<file path="config.mk">
export PLATFORM = ihp-sg13g2
export DESIGN_NAME = spi2_slave
export DESIGN_NICKNAME = d
export VERILOG_FILES = /design/src/rtl/spi2_pkg.sv /design/src/rtl/spi2_sync.sv /design/src/rtl/spi2_slave.sv
export SDC_FILE = /design/constraint.sdc
export NUM_CORES = 1
export LEC_CHECK = 0
export BUFFER_PORTS_ARGS = -buffer_cell sg13g2_buf_1
export CORE_MARGIN = 20
export CORE_UTILIZATION = 44
export DETAILED_ROUTE_END_ITERATION = 8
export GPL_TIMING_DRIVEN = 1
export MAX_ROUTING_LAYER = Metal4
export SETUP_SLACK_MARGIN = 0.3
export SYNTH_ARGS = -nofsm -noshare
export SYNTH_HDL_FRONTEND = slang
export SYNTH_SLANG_ARGS = --single-unit
</file>
<file path="constraint.sdc">
create_clock -name clk -period 1.7 [get_ports clk]
set_clock_uncertainty 0.1 [all_clocks]
set_input_delay 0.17 -clock clk [delete_from_list [all_inputs] [get_ports clk]]
set_output_delay 0.17 -clock clk [all_outputs]
set_load 0.05 [all_outputs]
</file>
<file path="src/rtl/spi2_pkg.sv">
// Shared constants, state encoding and frame-mask helper for the SPI2 slave.
package spi2_pkg;

  localparam int SPI2_MAXBITS = 32;
  localparam int SPI2_BITSW   = 6;

  typedef enum logic [1:0] {
    IDLE  = 2'd0,
    SHIFT = 2'd1,
    DONE  = 2'd2
  } spi2_slv_state_t;

  localparam logic [1:0] ST_IDLE  = 2'd0;
  localparam logic [1:0] ST_SHIFT = 2'd1;
  localparam logic [1:0] ST_DONE  = 2'd2;

  // Ones in bits [nb-1:0]; nb is already clamped to 0..32.
  function automatic logic [SPI2_MAXBITS-1:0] spi2_mask(input logic [SPI2_BITSW-1:0] nb);
    logic [SPI2_MAXBITS-1:0] m;
    m = '0;
    for (int i = 0; i < SPI2_MAXBITS; i++) begin
      if (i < int'(nb)) m[i] = 1'b1;
    end
    return m;
  endfunction

endpackage

</file>
<file path="src/rtl/spi2_sync.sv">
// Multi-stage synchronizer with one history flop and registered one-cycle edge pulses.
module spi2_sync #(
  parameter int   STAGES = 2,
  parameter logic INIT   = 1'b0
) (
  input  logic clk,
  input  logic resetb,
  input  logic pin,
  output logic level,
  output logic rise,
  output logic fall
);

  logic [STAGES-1:0] sync_q;

  // level is the history flop, so it lines up with the rise/fall pulses.
  always_ff @(posedge clk or negedge resetb) begin
    if (!resetb) begin
      sync_q <= {STAGES{INIT}};
      level  <= INIT;
      rise   <= 1'b0;
      fall   <= 1'b0;
    end else begin
      sync_q <= STAGES'({sync_q, pin});
      level  <= sync_q[STAGES-1];
      rise   <= sync_q[STAGES-1] & ~level;
      fall   <= ~sync_q[STAGES-1] & level;
    end
  end

endmodule

</file>
<file path="src/rtl/spi2_slave.sv">
// SPI mode-0 slave, oversampled in the clk domain, with single-entry TX and RX buffers.
module spi2_slave
  import spi2_pkg::*;
#(
  parameter int SYNC_STAGES = 2
) (
  input  logic                    clk,
  input  logic                    resetb,
  input  logic                    sck,
  input  logic                    ss_n,
  input  logic                    mosi,
  output logic                    miso,
  output logic                    miso_oe,
  input  logic                    wr,
  input  logic [SPI2_MAXBITS-1:0] din,
  input  logic [SPI2_BITSW-1:0]   bits,
  input  logic                    rd,
  output logic [SPI2_MAXBITS-1:0] dout,
  output logic                    rxrdy,
  output logic                    txempty,
  output logic                    ovr,
  output logic                    busy
);

  logic                    sck_rise, sck_fall, ss_rise, ss_fall, ss_level, mosi_level;
  logic [2:0]              edges_unused;
  logic [1:0]              state;
  logic [SPI2_BITSW-1:0]   nb, cnt, start_nb;
  logic [SPI2_MAXBITS-1:0] shreg, shift_next, txbuf;
  logic                    sin;
  logic [4:0]              miso_idx;

  spi2_sync #(.STAGES(SYNC_STAGES), .INIT(1'b0)) u_sck_sync (
    .clk(clk), .resetb(resetb), .pin(sck),
    .level(edges_unused[0]), .rise(sck_rise), .fall(sck_fall)
  );

  spi2_sync #(.STAGES(SYNC_STAGES), .INIT(1'b1)) u_ss_sync (
    .clk(clk), .resetb(resetb), .pin(ss_n),
    .level(ss_level), .rise(ss_rise), .fall(ss_fall)
  );

  spi2_sync #(.STAGES(SYNC_STAGES), .INIT(1'b0)) u_mosi_sync (
    .clk(clk), .resetb(resetb), .pin(mosi),
    .level(mosi_level), .rise(edges_unused[1]), .fall(edges_unused[2])
  );

  assign start_nb   = (bits > 6'd32) ? 6'd32 : bits;
  assign shift_next = {shreg[SPI2_MAXBITS-2:0], sin} & spi2_mask(nb);
  assign miso_idx   = 5'(nb - 6'd1);
  assign miso       = (state == ST_SHIFT) ? shreg[miso_idx] : 1'b0;
  assign miso_oe    = ~ss_level;
  assign busy       = (state == ST_SHIFT);

  // Host side: wr and rd are single-cycle strobes with no back-pressure; txempty,
  // rxrdy and ovr tell the host when a strobe is useful or data was lost.
  always_ff @(posedge clk or negedge resetb) begin
    if (!resetb) begin
      state   <= ST_IDLE;
      nb      <= '0;
      cnt     <= '0;
      shreg   <= '0;
      sin     <= 1'b0;
      txbuf   <= '0;
      txempty <= 1'b1;
      dout    <= '0;
      rxrdy   <= 1'b0;
      ovr     <= 1'b0;
    end else begin
      if (wr) begin
        txbuf   <= din;
        txempty <= 1'b0;
      end
      if (rd) begin
        rxrdy <= 1'b0;
        ovr   <= 1'b0;
      end
      case (state)
        ST_IDLE: begin
          if (ss_fall) begin
            nb <= start_nb;
            if (start_nb == 6'd0) begin
              state <= ST_DONE;
            end else begin
              state <= ST_SHIFT;
              cnt   <= start_nb;
              shreg <= txempty ? '0 : (txbuf & spi2_mask(start_nb));
              // A write on the start cycle stays pending for the next frame.
              if (!wr) txempty <= 1'b1;
            end
          end
        end
        ST_SHIFT: begin
          if (ss_rise) begin
            state <= ST_IDLE;
          end else begin
            if (sck_rise) sin <= mosi_level;
            if (sck_fall) begin
              shreg <= shift_next;
              cnt   <= cnt - 6'd1;
              if (cnt == 6'd1) begin
                state <= ST_DONE;
                dout  <= shift_next;
                rxrdy <= 1'b1;
                if (rxrdy && !rd) ovr <= 1'b1;
              end
            end
          end
        end
        ST_DONE: begin
          if (ss_rise) state <= ST_IDLE;
        end
        default: state <= ST_IDLE;
      endcase
    end
  end

endmodule

</file>
Word-level counts from Yosys, hierarchy flattened
Index checks and enable logic that the tools add are counted.
{"block": "word_totals", "ff_bits": 127, "in_bits": 45, "out_inout_bits": 38, "elab_cells": 317}
{"block": "classes", "n_addsub": 2, "magnitude_cmp": 66, "eq_ne": 10, "mux": 198, "bitwise": 11, "n_reduce_logical": 10}
{"op": "< comparator 5 x 6 -> 1 bit (first input constant)", "count": 32}
{"op": "two-way mux 1 bit", "count": 178}
{"op": "two-way mux 32 bit", "count": 5}
{"op": "< comparator 4 x 6 -> 1 bit (first input constant)", "count": 16}
{"op": "AND 32 bit", "count": 2}
{"op": "one-hot mux 32 bit (2 select lines)", "count": 1}
{"op": "< comparator 3 x 6 -> 1 bit (first input constant)", "count": 8}
{"op": "two-way mux 6 bit", "count": 5}
{"op": "< comparator 1 x 6 -> 1 bit (first input constant)", "count": 4}
{"op": "< comparator 2 x 6 -> 1 bit (first input constant)", "count": 4}
{"op": "two-way mux 2 bit", "count": 6}
{"op": "one-hot mux 6 bit (2 select lines)", "count": 1}
{"op": "AND reduction 4 bit", "count": 2}
{"op": "equality test 6 x 1 -> 1 bit (second input constant)", "count": 1}
{"op": "greater-than comparator 6 bit (second input constant)", "count": 1}
{"op": "logical NOT 6 bit", "count": 1}
{"op": "< comparator 5 x 6 -> 1 bit (second input constant)", "count": 1}
{"op": "!= test 2 x 1 -> 1 bit (second input constant)", "count": 3}
{"op": "!= test 3 x 1 -> 1 bit (second input constant)", "count": 2}
{"op": "one-hot mux 2 bit (3 select lines)", "count": 1}
{"op": "subtractor 6 x 1 -> 6 bit (second input constant)", "count": 1}
{"op": "binary-select mux 1 bit (select 5 bit)", "count": 1}
{"op": "inverter 1 bit", "count": 5}
{"op": "AND reduction 5 bit", "count": 1}
{"op": "11 further kinds", "count": 15}

Longest topological paths before layout
{"block": "logic_depth", "depth_word": 12, "mapped_depth": 10, "mapped_depth_nobuf": 7}

Hierarchy
A second synthesis with hierarchy kept.
{"block": "unflattened", "hier_cells": 626, "hier_area_um2": 11481.0}
{"module": "spi2_slave", "n_inst": 1, "cells_per_inst": 603, "area_each_um2": 10673.6, "seq_area_each_um2": 5584.7}
{"module": "spi2_sync (u_mosi_sync ...)", "n_inst": 2, "cells_per_inst": 7, "area_each_um2": 263.1, "seq_area_each_um2": 244.9}
{"module": "spi2_sync (u_ss_sync)", "n_inst": 1, "cells_per_inst": 9, "area_each_um2": 281.2, "seq_area_each_um2": 244.9}

Worst setup path before layout
No wires, ideal clock.
{"block": "synth_timing", "path_type": "register to output", "startpoint": "register nb[0]", "endpoint": "output miso", "arrival_ns": 1.158, "required_time_ns": 1.430, "path_slack_ns": 0.272, "stages_incl_launch_ff": 9, "path_cell_list": "dfrbpq_1 -> buf_2 -> and2_1 -> buf_1 -> a21oi_1 -> o21ai_1 -> and3_1 -> o21ai_1 -> a21oi_1"}
{"block": "synth_via", "elab_chain_cells": 4}
{"item": "from (decl)", "line_no": "spi2_slave.sv:28", "text": "logic [SPI2_BITSW-1:0] nb, cnt, start_nb;"}
{"item": "from (signal assigned)", "line_no": "spi2_slave.sv:81", "text": "nb <= start_nb;"}
{"item": "subtractor 5 x 1 -> 5 bit", "line_no": "spi2_slave.sv:50", "text": "assign miso_idx = 5'(nb - 6'd1);"}
{"item": "binary-select mux 1 bit (select 5 bit)", "line_no": "spi2_slave.sv:51", "text": "assign miso = (state == ST_SHIFT) ? shreg[miso_idx] : 1'b0;"}
{"item": "two-way mux 1 bit (implied by the code)", "line_no": "spi2_slave.sv:51"}
{"item": "two-way mux 1 bit", "line_no": "spi2_slave.sv:51"}
{"item": "to (decl)", "line_no": "spi2_slave.sv:12", "text": "output logic miso,"}
Every way passes these cells. The select of a mux whose other input is x is not followed.

Final worst setup path
{"block": "layout_timing", "startpoint": "register nb[1]", "endpoint": "output miso"}
Same word-level chain as after synthesis.

==> impl_metrics.toml <==
[run_status]
outcome = "complete, but fails checks"
failed_checks = "fanout limit, setup timing"

[placement]
place_congestion = 0.666
place_inst = 731
place_ws_ns = 0.187
dp_hpwl_um = 18800
io_buffer_count = 82

[timing]
drv_fanout = 1
relSlewSlack = 0.868
period_share = 1.01
setup_violations = 1
clock.fmax_mhz = 580
final_hold_viol_count = 0
drv_slew = 0
grt_setup_unrepaired = "yes"
setup_slack_ns = -0.0234
min_period_ns = 1.72
tightest_slew_ns = 0.330

[cells_and_area]
fill_cells = 1261
fin_cells = 841
nNetsFinal = 887
diodes = 0
syn_to_final_growth_pct = 30.5
drive_gt1_frac = 0.124

[floorplanning]
core_mm2 = 0.0247
rows = 41
tap_cells = 0
die_x_um = 200
die_area_mm2 = 0.0399
io_pins = 83
initial_utilization = 0.455
die_h_um = 200

[routing]
metal3_length_um = 12000
vias_per_cell = 6.23
num_vias = 5239
wl_per_cell_um = 28.9
drc = 0
metal4WireLength_um = 926
drt_iter0_drc = 334
ant_nets = 0
dr.pass1.iters = 4
metal2_length_um = 11400
routed_wl_um = 24300

[global_routing]
grt_overflow = 0
grt_pass1_wl_um = 37000
track_usage = 0.114
grt_pass1_vias = 5450
grt_max_degree = 17
antenna_found_initial = 0

[synthesis]
syn_nets = 648
ys_seq_area_frac = 0.554
yosys_register_bits = 127
yosys_warnings = 1
postSynthCellCount = 603
avgSynthCellArea_um2 = 18.6
synthFlopType = "dfrbpq_1"
post_synth_num_cell_types = 29
synth_area_mm2 = 0.0112

[pwr]
power_density_mw_per_mm2 = 843
p_leak_nw = 746
ir_worst_vdd_uv = 11200

[clock_tree]
clock_sinks = 127
numCtsBuffers = 49
clock_latency_ns = 0.37
h-tree-depth = 5
cts_tree = "built"
root_buffer = "buf_8"
clk_pin_slew_ns = 0.03
clock_path_buffers = 3

[critical_path]
cp_data_required_time_ns = 1.43
crit_path_end_kind = "primary output"
crit_type = "reg2out"
reg2reg_slack_ns = 0.35
crit_path_max_fanout = 7
cp.arrival_ns = 1.45
worst_setup_path_start_kind = "flop"

[hold_path]
hp-class = "in2reg"

[flow_run]
maxCapViolCount = 0
## cells in the mapped netlist (2+ instances only)
master | count | area share
and2_1 | 18 | 0.015
nor2b_1 | 26 | 0.021
nand2b_1 | 7 | 0.0057
a22oi_1 | 14 | 0.014
o21ai_1 | 80 | 0.065
a21oi_1 | 55 | 0.044
nor4_1 | 2 | 0.0019
nand3b_1 | 5 | 0.0057
nor2_1 | 38 | 0.025
buf_1 | 24 | 0.016
mux4_1 | 4 | 0.014
inv_1 | 23 | 0.011
nand3_1 | 13 | 0.010
or2_1 | 4 | 0.0032
dfrbpq_1 | 127 | 0.55
nand4_1 | 2 | 0.0019
mux2_1 | 66 | 0.11
a21oi_2 | 3 | 0.0039
buf_4 | 6 | 0.0078
buf_2 | 9 | 0.0073
a221oi_1 | 7 | 0.0090
buf_8 | 5 | 0.010
a21o_1 | 9 | 0.010
nand2_1 | 51 | 0.033
## cell type report
| class | count | area, µm² | share of cell area |
|---|---|---|---|
| repair buffers | 232 | 2330 | 0.159 |
| clock inverters | 1 | 5.44 | 0.000371 |
| multi-input cells | 409 | 4460 | 0.304 |
| inverters | 23 | 134 | 0.00916 |
| clock buffers | 49 | 1500 | 0.103 |
| flip-flops and latches | 127 | 6230 | 0.425 |
## what timing repair did
| action | CTS | global route |
|---|---|---|
| setup buffers | 5 | 12 |
| pin swaps | 5 | 7 |
| gates resized for setup | 24 | 26 |
| gates cloned | 0 | 0 |
| hold endpoints to repair | 43 | 0 |
| endpoints found under the setup margin | 7 | 41 |
| hold buffers | 43 | 0 |
## state kept, by name (all words and copies together), names as in the netlist, 2 cells and up
signal              flops
dout                   32
u_ss_sync.sync_q        2
u_sck_sync.sync_q       2
shreg                  32
txbuf                  32
cnt                     6
state                   2
nb                      6
u_mosi_sync.sync_q      2
## stage by stage
stage | total power (W) | util | setup TNS [ns] | hold slack, ns | area, µm²
global placement | 0.00811 | 0.490 | 0 | 0.0865 | 12100
floorplan | 0.00732 | - | 0 | 0.0836 | 11200
global route | 0.0128 | 0.594 | -0.100 | 0.0436 | 14700
detailed placement | 0.00815 | 0.490 | 0 | 0.0855 | 12100
finish | 0.0124 | 0.594 | -0.0234 | 0.0191 | 14700
CTS | 0.0123 | 0.586 | -0.0552 | 0.00320 | 14500
## critical path, stage by stage (launching register included)
cell and delay (ns):
dfrbpq_2 0.19, buf_8 0.09, buf_8 0.07, mux4_1 0.22, mux2_1 0.12, nand3_1 0.05
a21oi_1 0.07, a21oi_1 0.09, a21oi_2 0.09, buf_8 0.10
## layout by cell type, fill, tap and decap left out, types with 4 or more instances in the layout
master         netlist  final
mux4_1               4      4
dlygate4sd3_1        0     43
buf_8                5     41
nand2_1             51     51
dfrbpq_1           127    124
a221oi_1             7      7
nor2b_1             26     23
mux2_1              66     66
a21o_1               9      9
a21oi_2              3      4
buf_16               0     18
a22oi_1             14     14
o21ai_1             80     80
inv_1               23     21
nand3b_1             5      5
nand2b_1             7      6
and2_1              18     15
nand3_1             13     13
a21oi_1             55     54
nor2_1              38     36
buf_1               24    157
buf_2                9     20
## report_power, final
group / internal [W] / switching [W]
logic: 0.00123 / 0.00176
clock network: 0.00279 / 0.00110
registers: 0.00510 / 0.000389
## final timing paths
check,start,cells after the start,end
max in group asynchronous,resetb,5,shreg[19]
min in group asynchronous,resetb,2,ovr
min reg2reg,u_mosi_sync.sync_q[1],0,u_mosi_sync.level
min,bits[3],3,cnt[3]
max reg2reg,state[1],10,shreg[27]
max,nb[1],9,miso
## cell families (layout without fill, tap and decap cells)
group	after synthesis	count (layout)	share of synthesized area
AND/OR/NAND/NOR	171	171	0.128
AO/OA/AOI/OAI	168	168	0.146
flip-flops	127	127	0.554
multiplexers	70	70	0.120
buffers and inverters	67	305	0.0522
## layer usage
| metal | part of all wire | up-vias | GRT usage |
|---|---|---|---|
| Metal3 | 0.49 | 183 | 0.145 |
| Metal2 | 0.47 | 2371 | 0.185 |
| Metal5 | 0 | - | - |
| Metal4 | 0.038 | 0 | 0.00224 |
| Metal1 | - | 2685 | - |
No activity file was read; power rests on OpenSTA's default activity.
